File: src/rtl/dsp_driver_pkg.sv
// ============================================================================
// Module      : dsp_driver_pkg
// Description : Shared types, widths and result decode for the two-multiplier
//               DSP driver.
// Revision    : 1.0 - initial release
// ============================================================================
`default_nettype none

package dsp_driver_pkg;

    localparam int OPW = 18;
    localparam int PW  = 72;

    typedef enum logic [1:0] {
        MODE_SUM    = 2'b00,
        MODE_DUAL   = 2'b01,
        MODE_SINGLE = 2'b10
    } mode_e;

    // The mode field is kept raw so that 2'b11 (also SINGLE) is reported back as issued.
    typedef struct packed {
        logic [1:0]  mode;
        logic [36:0] r0;
        logic [35:0] r1;
    } result_t;

    function automatic result_t decode_result(input logic [1:0] mode, input logic [PW-1:0] p);
        result_t res;
        res.mode = mode;
        res.r0   = '0;
        res.r1   = '0;
        if (mode == MODE_SUM) begin
            res.r0 = p[36:0];
        end else if (mode == MODE_DUAL) begin
            res.r0 = {1'b0, p[71:36]};
            res.r1 = p[35:0];
        end else begin
            res.r0 = {1'b0, p[35:0]};
        end
        return res;
    endfunction

endpackage

`default_nettype wire

File: src/rtl/dsp_result_fifo.sv
// ============================================================================
// Module      : dsp_result_fifo
// Description : Synchronous FIFO with a registered head entry and valid flag.
// Revision    : 1.0 - initial release
// ============================================================================
`default_nettype none

module dsp_result_fifo
    import dsp_driver_pkg::*;
#(
    parameter int  DEPTH = 4,
    parameter type T     = result_t
) (
    input  logic                   clk,
    input  logic                   reset,
    input  logic                   push,
    input  T                       push_data,
    input  logic                   pop,
    output T                       head,
    output logic                   valid,
    output logic [$clog2(DEPTH):0] count
);

    localparam int AW = $clog2(DEPTH);

    T                mem [DEPTH];
    logic [AW-1:0]   wr_ptr;
    logic [AW-1:0]   rd_ptr;
    logic [AW-1:0]   rd_next;
    logic [AW:0]     count_next;
    logic            do_pop;

    assign do_pop     = pop & valid;
    assign rd_next    = rd_ptr + 1'b1;
    assign count_next = count + (AW+1)'(push) - (AW+1)'(do_pop);

    always_ff @(posedge clk) begin
        if (reset) begin
            wr_ptr <= '0;
            rd_ptr <= '0;
            count  <= '0;
            valid  <= 1'b0;
            head   <= '0;
        end else begin
            if (push) begin
                mem[wr_ptr] <= push_data;
                wr_ptr      <= wr_ptr + 1'b1;
            end
            if (do_pop) begin
                rd_ptr <= rd_next;
            end
            count <= count_next;
            valid <= (count_next != '0);
            // Head reload: next stored entry, or the pushed entry when storage runs dry.
            if (do_pop) begin
                if (count > (AW+1)'(1)) begin
                    head <= mem[rd_next];
                end else if (push) begin
                    head <= push_data;
                end
            end else if ((count == '0) && push) begin
                head <= push_data;
            end
        end
    end

endmodule

`default_nettype wire

File: src/rtl/dsp_two_mult_driver.sv
// ============================================================================
// Module      : dsp_two_mult_driver
// Description : Stream initiator for the two-multiplier DSP with credit-based
//               result buffering. Optional macro DSP_DRIVER_STATS_EN adds
//               accept/stall counters.
// Revision    : 1.0 - initial release
// ============================================================================
`default_nettype none

module dsp_two_mult_driver
    import dsp_driver_pkg::*;
#(
    parameter int OPW        = 18,
    parameter int PW         = 72,
    parameter int FIFO_DEPTH = 4,
    parameter int DSP_LAT    = 2
) (
    input  logic           clk,
    input  logic           reset,
    input  logic           in_valid,
    output logic           in_ready,
    input  logic [OPW-1:0] in_a0,
    input  logic [OPW-1:0] in_b0,
    input  logic [OPW-1:0] in_a1,
    input  logic [OPW-1:0] in_b1,
    input  logic [1:0]     in_mode,
    output logic [OPW-1:0] dsp_a0,
    output logic [OPW-1:0] dsp_b0,
    output logic [OPW-1:0] dsp_a1,
    output logic [OPW-1:0] dsp_b1,
    output logic           dsp_mode_0,
    output logic           dsp_mode_1,
    input  logic [PW-1:0]  dsp_p,
    output logic           out_valid,
    input  logic           out_ready,
    output logic [1:0]     out_mode,
    output logic [36:0]    out_r0,
    output logic [35:0]    out_r1
`ifdef DSP_DRIVER_STATS_EN
    ,
    output logic [31:0]    stat_ops,
    output logic [31:0]    stat_stall
`endif
);

    logic                        launch;
    logic [DSP_LAT-1:0]          tag_valid;
    logic [1:0]                  tag_mode [DSP_LAT];
    logic [31:0]                 inflight;
    logic [31:0]                 credit_used;
    logic [$clog2(FIFO_DEPTH):0] fifo_count;
    result_t                     capture_data;
    result_t                     head;

    assign launch = in_valid & in_ready;

    assign dsp_a0 = launch ? in_a0 : '0;
    assign dsp_b0 = launch ? in_b0 : '0;
    assign dsp_a1 = launch ? in_a1 : '0;
    assign dsp_b1 = launch ? in_b1 : '0;

    // The DSP samples mode unregistered one cycle after its operands.
    assign dsp_mode_0 = tag_valid[0] & tag_mode[0][0];
    assign dsp_mode_1 = tag_valid[0] & tag_mode[0][1];

    always_ff @(posedge clk) begin
        if (reset) begin
            tag_valid <= '0;
            for (int i = 0; i < DSP_LAT; i++) begin
                tag_mode[i] <= 2'b00;
            end
        end else begin
            tag_valid[0] <= launch;
            tag_mode[0]  <= launch ? in_mode : 2'b00;
            for (int i = 1; i < DSP_LAT; i++) begin
                tag_valid[i] <= tag_valid[i-1];
                tag_mode[i]  <= tag_mode[i-1];
            end
        end
    end

    always_comb begin
        inflight = '0;
        for (int i = 0; i < DSP_LAT; i++) begin
            inflight = inflight + 32'(tag_valid[i]);
        end
    end

    // Registered occupancy means a pop returns its credit only on the following cycle.
    assign credit_used = 32'(fifo_count) + inflight;
    assign in_ready    = !reset && (credit_used < 32'(FIFO_DEPTH));

    assign capture_data = decode_result(tag_mode[DSP_LAT-1], dsp_p);

    dsp_result_fifo #(
        .DEPTH (FIFO_DEPTH),
        .T     (result_t)
    ) u_fifo (
        .clk       (clk),
        .reset     (reset),
        .push      (tag_valid[DSP_LAT-1]),
        .push_data (capture_data),
        .pop       (out_ready),
        .head      (head),
        .valid     (out_valid),
        .count     (fifo_count)
    );

    assign out_mode = head.mode;
    assign out_r0   = head.r0;
    assign out_r1   = head.r1;

`ifdef DSP_DRIVER_STATS_EN
    always_ff @(posedge clk) begin
        if (reset) begin
            stat_ops   <= '0;
            stat_stall <= '0;
        end else begin
            if (launch && (stat_ops != '1)) begin
                stat_ops <= stat_ops + 1'b1;
            end
            if (in_valid && !in_ready && (stat_stall != '1)) begin
                stat_stall <= stat_stall + 1'b1;
            end
        end
    end
`endif

endmodule

`default_nettype wire
File: config.mk
export PLATFORM = asap7
export DESIGN_NAME = dsp_two_mult_driver
export DESIGN_NICKNAME = d
export VERILOG_FILES = /design/src/rtl/dsp_driver_pkg.sv /design/src/rtl/dsp_result_fifo.sv /design/src/rtl/dsp_two_mult_driver.sv
export SDC_FILE = /design/constraint.sdc
export NUM_CORES = 1
export LEC_CHECK = 0
export ABC_AREA = 1
export BUFFER_PORTS_ARGS = -buffer_cell BUFx4_ASAP7_75t_R
export CORE_AREA = 1 1 22.9 31.8
export CORNER = BC
export CTS_BUF_LIST = BUFx2_ASAP7_75t_R
export DETAILED_ROUTE_END_ITERATION = 6
export DIE_AREA = 0 0 23.9 32.8
export GPL_ROUTABILITY_DRIVEN = 0
export HOLD_SLACK_MARGIN = 15.0
export PLACE_DENSITY = 0.69
export SLEW_MARGIN = 10
export SYNTH_ARGS = -nofsm -noshare
export SYNTH_HDL_FRONTEND = slang
export SYNTH_HIERARCHICAL = 1
export SYNTH_MINIMUM_KEEP_SIZE = 0
export SYNTH_SLANG_ARGS = --single-unit
File: constraint.sdc
# times in ps, capacitances in fF
create_clock -name clk -period 290 [get_ports clk]
set_clock_uncertainty 20 [all_clocks]
set_input_delay 43.5 -clock clk [delete_from_list [all_inputs] [get_ports clk]]
set_output_delay 43.5 -clock clk [all_outputs]
set_load 5 [all_outputs]
==> impl_metrics.csv, run 1 <==
group,metric,value,unit
run_status,outcome,"finished, violations left",
run_status,violations,"negative setup slack",
drt,drt-initial-drc-count,386,
place,place_inst,2889,
global_route,grt_max_degree,61,
yosys,ys_warn_count,33,
timing,setup_ws,-9.26,ps
drt,ant_nets,0,
finish,n_antenna_cell,0,
global_route,grtUsageTotal,0.123,
drt,dr.pass1.iters,4,
drt,routed_via_density,7.06,
cts,clk_pin_slew,19,ps
die,ios,301,
yosys,synth_area_per_cell,0.128,um^2
die,core,667,um^2
yosys,yosysUniqueCellTypes,25,
cts,cts_sinks,389,
drt,drc,0,
min_path,min_path_type,"reg2reg",
die,initial_core_util,0.477,
cts,cts_made_buffers,67,
place,port_buffers,300,
yosys,netlist_area,318,um^2
die,die_h,32.8,um
yosys,ys_ff_latch,389,
timing,period_needed,299,ps
finish,finalNonFillerCells,3237,
finish,drive_above_1_share,0.352,
global_route,grt_pass1_vias,21982,
place,dp_hpwl,5310,um
die,die_w,23.9,um
yosys,syn_nets,2637,
cts,clk_latency,78,ps
timing,rsz0062_at_grt,"yes",
finish,area_growth,19.9,%
finish,final_common_cell,"NAND2x1",
finish,final_core_util,0.571,
cts,clk_path_buf_depth,3,
flow_run,cap_violations,0,
finish,mostFrequentLayoutCells,"NAND2x1 (459), NOR2x1 (394), DFFHQNx1 (386), BUFx2 (325), OA21x2 (303)",
global_route,grt_first_pass_wirelength,12200,um
timing,timing.final.crit_share,1.03,
cts,htreeDepth,3,
timing,finalHoldViolations,0,
power,power_density,19500,nW/um^2
yosys,synth_seq_area_share,0.357,
power,leakage,241,nW
drt,via_count,22860,
drt,totalWireLength,8010,um
critical_path,startpoint_type,"flip-flop",
critical_path,critPathArrivalTime,236,ps
global_route,overflow,0,
timing,fmaxAchievable,3.34,GHz
die,rows,113,
drt,drt-wirelength-per-cell,2.48,um
critical_path,crit_type,"reg2out",
critical_path,cp_max_fo,5,
cts,root_buffer,"BUFx2",
finish,finalNetCount,3130,
cts,cts_tree,"built",
die,die-area,784,um^2
timing,max_slew_margin,0.453,
critical_path,critPathCaptureType,"output pin",
timing,drv_slew,0,
timing,worst_pin_slew,175,ps
power,peakVddDrop,8.71,mV
timing,finalSetupViolCount,72,
critical_path,cp.required,227,ps
yosys,netlist_instances,2486,
## layout make-up
cell class	count	area (um^2)
Clock buffer	91	6.63
Timing Repair Buffer	624	62.8
Inverter	167	7.51
Sequential cell	389	114
Clock inverter	10	0.583
Fill cell	3259	286
Multi-Input combinational cell	1730	184
Tap cell	226	6.59
## flip-flops by register name, summed over array words and instances (netlist names)
register,cells
u_fifo/mem,300
u_fifo/head,75
tag_mode,4
u_fifo/count,3
tag_valid,2
u_fifo/rd_ptr,2
u_fifo/wr_ptr,2
u_fifo/valid,1
## metal layers
layer  up-vias  track usage  wire, um
M2       12443        0.265      2890
M3        1228        0.261      4080
M1        8967            -         -
M4         222       0.0421       820
M7           -            0         0
M6           0            0         0
M5           0       0.0270       219
## per-stage QoR
stage	power [mW]	worst slack [ps]	hold WS, ps	instance area [um^2]	TNS, ps
4_1_cts	7.40	-17.1	15.4	380	-880
3_3_place_gp	6.10	45.1	14.5	350	0
5_1_grt	7.65	-26.9	15.0	381	-1631
6_report	7.42	-9.26	17.1	381	-335
3_5_place_dp	6.12	42.4	14.7	350	0
2_1_floorplan	5.63	64.3	13.2	318	0
## kinds of logic (layout without fill, tap and decap cells)
| family | after synthesis | in the layout | share of synthesized area |
|---|---|---|---|
| xor+xnor | 4 | 4 | 0.00202 |
| fa+ha+maj | 1 | 1 | 0.000642 |
| simple gates | 1229 | 1229 | 0.406 |
| flops | 389 | 389 | 0.357 |
| compound gates | 496 | 496 | 0.165 |
| buf+inv | 367 | 892 | 0.0704 |
## synth_stat cells, drive strengths merged
| master | count | area share |
|---|---|---|
| DFFHQN | 389 | 0.36 |
| BUF | 200 | 0.047 |
| AOI21 | 78 | 0.029 |
| OR4 | 3 | 0.00096 |
| XOR2 | 3 | 0.0015 |
| OA21 | 303 | 0.097 |
| NOR3 | 218 | 0.11 |
| AND2 | 1 | 0.00028 |
| OAI21 | 78 | 0.029 |
| FA | 1 | 0.00064 |
| NAND3 | 75 | 0.038 |
| AND3 | 76 | 0.021 |
| INV | 167 | 0.023 |
| XNOR2 | 1 | 0.00050 |
| AO21 | 37 | 0.010 |
| NAND2 | 461 | 0.13 |
| NOR2 | 395 | 0.11 |
## where the power goes
group / leakage, nW / internal (mW) / switching, mW
combinational: 179 / 1.45 / 1.73
sequential: 57.7 / 2.74 / 0.345
clock: 4.28 / 0.418 / 0.738
total: 241 / 4.61 / 2.81
## path summary, 6_finish.rpt
kind                               from                          end  slack [ps]  depth (start not counted)
max          u_fifo/count[0]$_SDFF_PP0_                   dsp_b1[16]          -9                          8
min           tag_mode[0][1]$_SDFF_PP0_    tag_mode[0][3]$_SDFF_PP0_          17                          1
max reg2reg     tag_valid[1]$_SDFF_PP0_  u_fifo/mem[0][43]$_DFFE_PP_           7                          7
min reg2reg   tag_mode[0][1]$_SDFF_PP0_    tag_mode[0][3]$_SDFF_PP0_          17                          1
## worst max-delay path, cell delays in order, from the launching register on
cell	delay, ps
DFFHQNx1	42
INVx2	12
OAI21x1	9
OAI21x1	11
BUFx6f	18
BUFx6f	17
BUFx16f	15
NOR3x1	10
BUFx6f	18
## timing repair
action | in CTS | in global routing
setup endpoints to repair | 73 | 73
gates cloned | 3 | 0
setup buffers | 8 | 2
endpoints found under the hold margin | 381 | 14
pin swaps | 1 | 2
gates resized for setup | 164 | 9
hold buffers | 228 | 6
Note: power is estimated with default switching activity, not from simulation.
==> run 2, diff against run 1 <==
==> constraint.sdc (replaced) <==
# times in ps, capacitances in fF
create_clock -name clk -period 290 [get_ports clk]
set_clock_uncertainty 20 [all_clocks]
set_input_delay 14.5 -clock clk [delete_from_list [all_inputs] [get_ports clk]]
set_output_delay 14.5 -clock clk [all_outputs]
set_load 5 [all_outputs]
==> run 2 against run 1 <==
  * Critical endpoint is now u_fifo/mem[3][45]$_DFFE_PP_
  * The flow now finishes without violations
  * Clock power grew 5%
  * First-iteration DRC count shrank 6.2%
  * Critical path type is now reg2reg
  * Final area up 4.0%
==> impl_metrics.csv, run 2 (synthesis results as in run 1) <==
group,metric,value,unit
timing,fmaxAchievable,3.47,GHz
place,dp_hpwl,5240,um
critical_path,startpoint_type,"flip-flop",
global_route,grt_max_degree,65,
global_route,overflow,0,
flow_run,cap_violations,0,
drt,totalWireLength,8470,um
critical_path,cp_max_fo,60,
timing,setup_ws,2.16,ps
critical_path,cpPeakStageDelay,47,ps
finish,largest-register,"u_fifo/mem",
critical_path,slowest_stage,"DFFHQNx1",
place,dpl_worst_slack,47.6,ps
global_route,grtUsageTotal,0.130,
die,die-area,784,um^2
timing,timing.final.crit_share,0.993,
power,power_density,19100,nW/um^2
cts,htreeDepth,3,
power,p_total,7.56,mW
drt,dr_wl_m4,912,um
drt,ant_nets,0,
timing,finalHoldViolations,0,
drt,wl_m2,2880,um
cts,clk_latency,78,ps
critical_path,crit_type,"reg2reg",
finish,area_growth,24.7,%
cts,cts_sinks,389,
finish,finalNonFillerCells,3505,
timing,drv_slew,0,
finish,fillCellCount,3260,
global_route,grt_first_pass_wirelength,12900,um
power,peakVddDrop,8.96,mV
place,port_buffers,300,
drt,drc,0,
drt,drt-wirelength-per-cell,2.42,um
global_route,grt_pass1_vias,23365,
timing,finalSetupViolCount,0,
cts,clk_pin_slew,19,ps
run_status,outcome,"finished clean",
cts,clk_path_buf_depth,3,
critical_path,critPathCaptureType,"flip-flop",
drt,routed_via_density,6.97,
finish,drive_above_1_share,0.403,
timing,rsz0062_at_grt,"yes",
finish,final_common_cell,"BUFx2",
die,die_h,32.8,um
place,place_inst,2895,
finish,top_regs,"u_fifo/mem (300), u_fifo/head (75), tag_mode (4)",
drt,dr.pass1.iters,4,
finish,mostFrequentLayoutCells,"BUFx2 (590), NAND2x1 (456), NOR2x1 (394), DFFHQNx1 (386), OA21x2 (303)",
die,rows,113,
timing,holdWs,22.9,ps
finish,finalNetCount,3385,
critical_path,critPathArrivalTime,337,ps
cts,root_buffer,"BUFx2",
finish,seq_area,114,um^2
finish,multiInputGateArea,183,um^2
power,leakage,249,nW
critical_path,cp.required,339,ps
critical_path,path_common_cell,"NAND2x2",
timing,period_needed,288,ps
finish,n_antenna_cell,0,
die,core,667,um^2
drt,drt-initial-drc-count,362,
finish,largest_reg_flops,300,
cts,cts_made_buffers,67,
cts,cts_tree,"built",
die,ios,301,
drt,wl_m3,4270,um
die,initial_core_util,0.477,
drt,via_count,24445,
die,die_w,23.9,um
min_path,min_path_type,"in2reg",
critical_path,path_cells,"INVx1 -> AND3x1 -> NAND2x2 -> BUFx24 -> NAND2x2 -> OA21x2 -> BUFx2",
timing,worst_pin_slew,207,ps
timing,max_slew_margin,0.353,
-- run 2: routing by layer --
layer / vias up / track usage
M1: 9499 / -
M2: 13073 / 0.269
M3: 1567 / 0.272
M4: 303 / 0.0447
M5: 3 / 0.0462
M6: 0 / 0
M7: - / 0
-- run 2: worst paths after layout --
path              slack (ps)                            end                     startpoint  depth (start not counted)
hold reg to reg           25      tag_mode[0][2]$_SDFF_PP0_      tag_mode[0][0]$_SDFF_PP0_                          2
setup / recovery           2    u_fifo/mem[3][45]$_DFFE_PP_  u_fifo/wr_ptr[0]$_SDFFE_PP0P_                          7
hold / removal            23  u_fifo/rd_ptr[0]$_SDFFE_PP0P_                          reset                          9
setup reg to reg           2    u_fifo/mem[3][45]$_DFFE_PP_  u_fifo/wr_ptr[0]$_SDFFE_PP0P_                          7
-- run 2: final cells by class --
class / count / area share
flip-flops and latches: 389 / 0.286
clock inverters: 13 / 0.00191
clock buffers: 101 / 0.0186
multi-input cells: 1730 / 0.460
inverters: 167 / 0.0189
well taps: 226 / 0.0166
repair buffers: 879 / 0.198
-- run 2: report_power, final --
part	switching (mW)	total (mW)	internal [mW]
clock network	0.761	1.22	0.464
registers	0.349	3.09	2.74
logic	1.75	3.25	1.50
total	2.86	7.56	4.71
-- run 2: worst max-delay path, delay by kind of cell, from the launching register on --
family                 cells  cell delay (ps)
AO/OA/AOI/OAI              1               19
flip-flops                 1               47
buffers and inverters      3               52
AND/OR/NAND/NOR            3               73
-- run 2: through the flow --
stage | instance area, um^2 | TNS (ps) | util
after floorplan | 318 | 0 | -
after global placement | 351 | 0 | 0.526
after detailed placement | 351 | 0 | 0.526
after CTS | 395 | 0 | 0.593
after global routing | 397 | -48.4 | 0.594
final | 397 | 0 | 0.594
-- run 2: repair_timing --
action	in CTS	in global routing
resized for setup	3	39
hold buffers	489	0
setup buffers	5	2
setup endpoints to repair	73	68
pin swaps	1	3
endpoints found under the hold margin	388	0
==> run 3, diff against run 2 <==
- CELL_PAD_IN_SITES_DETAIL_PLACEMENT: not set -> 2
- CELL_PAD_IN_SITES_GLOBAL_PLACEMENT: not set -> 2
- CORE_AREA: 1 1 22.9 31.8 -> 1 1 25.3 35.1
- DIE_AREA: 0 0 23.9 32.8 -> 0 0 26.3 36.1
- PLACE_DENSITY: 0.69 -> not set
- PLACE_DENSITY_LB_ADDON: not set -> 0.1
==> run 3 against run 2 <==
  * The run now ends with negative setup slack unresolved
  * Die area increased by 21%
  * Flip-flop and latch count unchanged
  * Cell count increased by 1.7%
  * Utilization decreased by 10 points
  * Critical endpoint is now u_fifo/head[53]$_SDFFE_PP0P_
==> impl_metrics.csv, run 3 (synthesis results as in run 1) <==
group,metric,value,unit
run_status,outcome,"finished, violations left",
run_status,violations,"negative setup slack",
drt,via_count,25091,
min_path,min_path_type,"reg2reg",
finish,finalNetCount,3418,
critical_path,startpoint_type,"flip-flop",
timing,worst_pin_slew,216,ps
die,die-area,949,um^2
timing,drv_slew,0,
finish,mostFrequentLayoutCells,"BUFx2 (615), NAND2x1 (459), NOR2x1 (392), DFFHQNx1 (385), OA21x2 (303)",
cts,clk_pin_slew,25,ps
drt,dr.pass1.iters,4,
place,dp_hpwl,6270,um
power,peakVddDrop,5.80,mV
cts,cts_tree,"built",
finish,n_antenna_cell,0,
cts,clk_latency,82,ps
timing,period_needed,305,ps
cts,htreeDepth,3,
die,initial_core_util,0.386,
die,ios,301,
finish,multiInputGateArea,183,um^2
drt,drt-initial-drc-count,305,
die,core,825,um^2
drt,drt-wirelength-per-cell,3.09,um
timing,finalHoldViolations,0,
timing,holdWs,19.5,ps
global_route,grt_pass1_vias,25501,
drt,ant_nets,0,
timing,timing.final.crit_share,1.05,
finish,drive_above_1_share,0.410,
timing,rsz0062_at_grt,"yes",
finish,largest-register,"u_fifo/mem",
place,placed_area,353,um^2
drt,routed_via_density,7.04,
finish,top_regs,"u_fifo/mem (300), u_fifo/head (75), tag_mode (4)",
finish,final_core_util,0.490,
critical_path,cp.required,342,ps
die,rows,126,
timing,setup_ws,-14.7,ps
drt,totalWireLength,11000,um
finish,finalNonFillerCells,3563,
finish,fillCellCount,5431,
timing,fmaxAchievable,3.28,GHz
place,dpl_worst_slack,36.7,ps
finish,area_growth,27.0,%
critical_path,critPathArrivalTime,357,ps
timing,finalSetupViolCount,14,
critical_path,critPathCaptureType,"flip-flop",
finish,final_common_cell,"BUFx2",
cts,root_buffer,"BUFx2",
die,die_h,36.1,um
global_route,grt_max_degree,61,
place,port_buffers,300,
global_route,grt_first_pass_wirelength,15800,um
cts,clk_path_buf_depth,3,
power,power_density,19400,nW/um^2
timing,max_slew_margin,0.325,
place,place_inst,2927,
finish,seq_area,114,um^2
finish,final_area,404,um^2
drt,drc,0,
power,leakage,257,nW
flow_run,cap_violations,0,
cts,cts_made_buffers,71,
finish,largest_reg_flops,300,
critical_path,crit_type,"reg2reg",
critical_path,cp_max_fo,47,
global_route,grtUsageTotal,0.136,
global_route,overflow,0,
die,die_w,26.3,um
cts,cts_sinks,389,
-- run 3: cell types whose count changed in the layout (fill, tap and decap cells not counted), moves of 3 or more --
cell     before  now
BUFx12f       2    6
NAND2x2       5    2
BUFx6f       35   82
NAND2x1     456  459
BUFx4f       29   15
INVx2        17   10
BUFx2       590  615
NOR3x2        0    3
BUFx3        51   54
NOR3x1      218  215
BUFx4       269  239
-- run 3: through the flow --
| step | total power, mW | TNS (ps) |
|---|---|---|
| after floorplan | 5.63 | 0 |
| after global placement | 6.18 | 0 |
| after detailed placement | 6.22 | 0 |
| after CTS | 7.70 | -11.8 |
| after global routing | 8.09 | -481 |
| final | 7.85 | -85.0 |
-- run 3: path summary, 6_finish.rpt --
kind,start,to,slack [ps],cells past startpoint
max,u_fifo/valid$_SDFF_PP0_,u_fifo/head[53]$_SDFFE_PP0P_,-15,8
min,tag_mode[0][1]$_SDFF_PP0_,tag_mode[0][3]$_SDFF_PP0_,19,1
max reg2reg,u_fifo/valid$_SDFF_PP0_,u_fifo/head[53]$_SDFFE_PP0P_,-15,8
min reg2reg,tag_mode[0][1]$_SDFF_PP0_,tag_mode[0][3]$_SDFF_PP0_,19,1
-- run 3: where the power goes --
part           leakage [nW]  switching, mW  internal, mW
Combinational           195           1.85          1.60
Clock                  5.03          0.791         0.498
Sequential             57.7          0.369          2.74
-- run 3: worst max-delay path, stage by stage (launching register included) --
cell	delay [ps]
DFFHQNx1	42
INVx2	10
NAND2x2	10
BUFx2	21
NOR2x2	20
BUFx6f	22
NAND3x1	55
NAND2x1	16
AOI21x1	12
-- run 3: layout make-up --
type	count	share of cell area
clock buffers	110	0.0198
clock inverters	7	0.00105
inverters	167	0.0185
multi-input cells	1730	0.453
flip-flops and latches	389	0.281
well taps	252	0.0182
repair buffers	908	0.208
-- run 3: metal layers --
metal  global-route usage  vias up  routed length [um]
M7                      0        -                   0
M2                  0.255    14143                3780
M3                  0.318     1075                6040
M1                      -     9559                   -
M5                 0.0441        0                 524
M4                 0.0372      314                 690
M6                      0        0                   0
-- run 3: timing repair --
action / 4_1_cts / 5_1_grt
endpoints found under the hold margin: 389 / 1
endpoints found under the setup margin: 73 / 92
hold buffers: 503 / 1
resized for setup: 3 / 131
cloned: 0 / 3
pin swaps: 1 / 3
setup buffers: 5 / 6
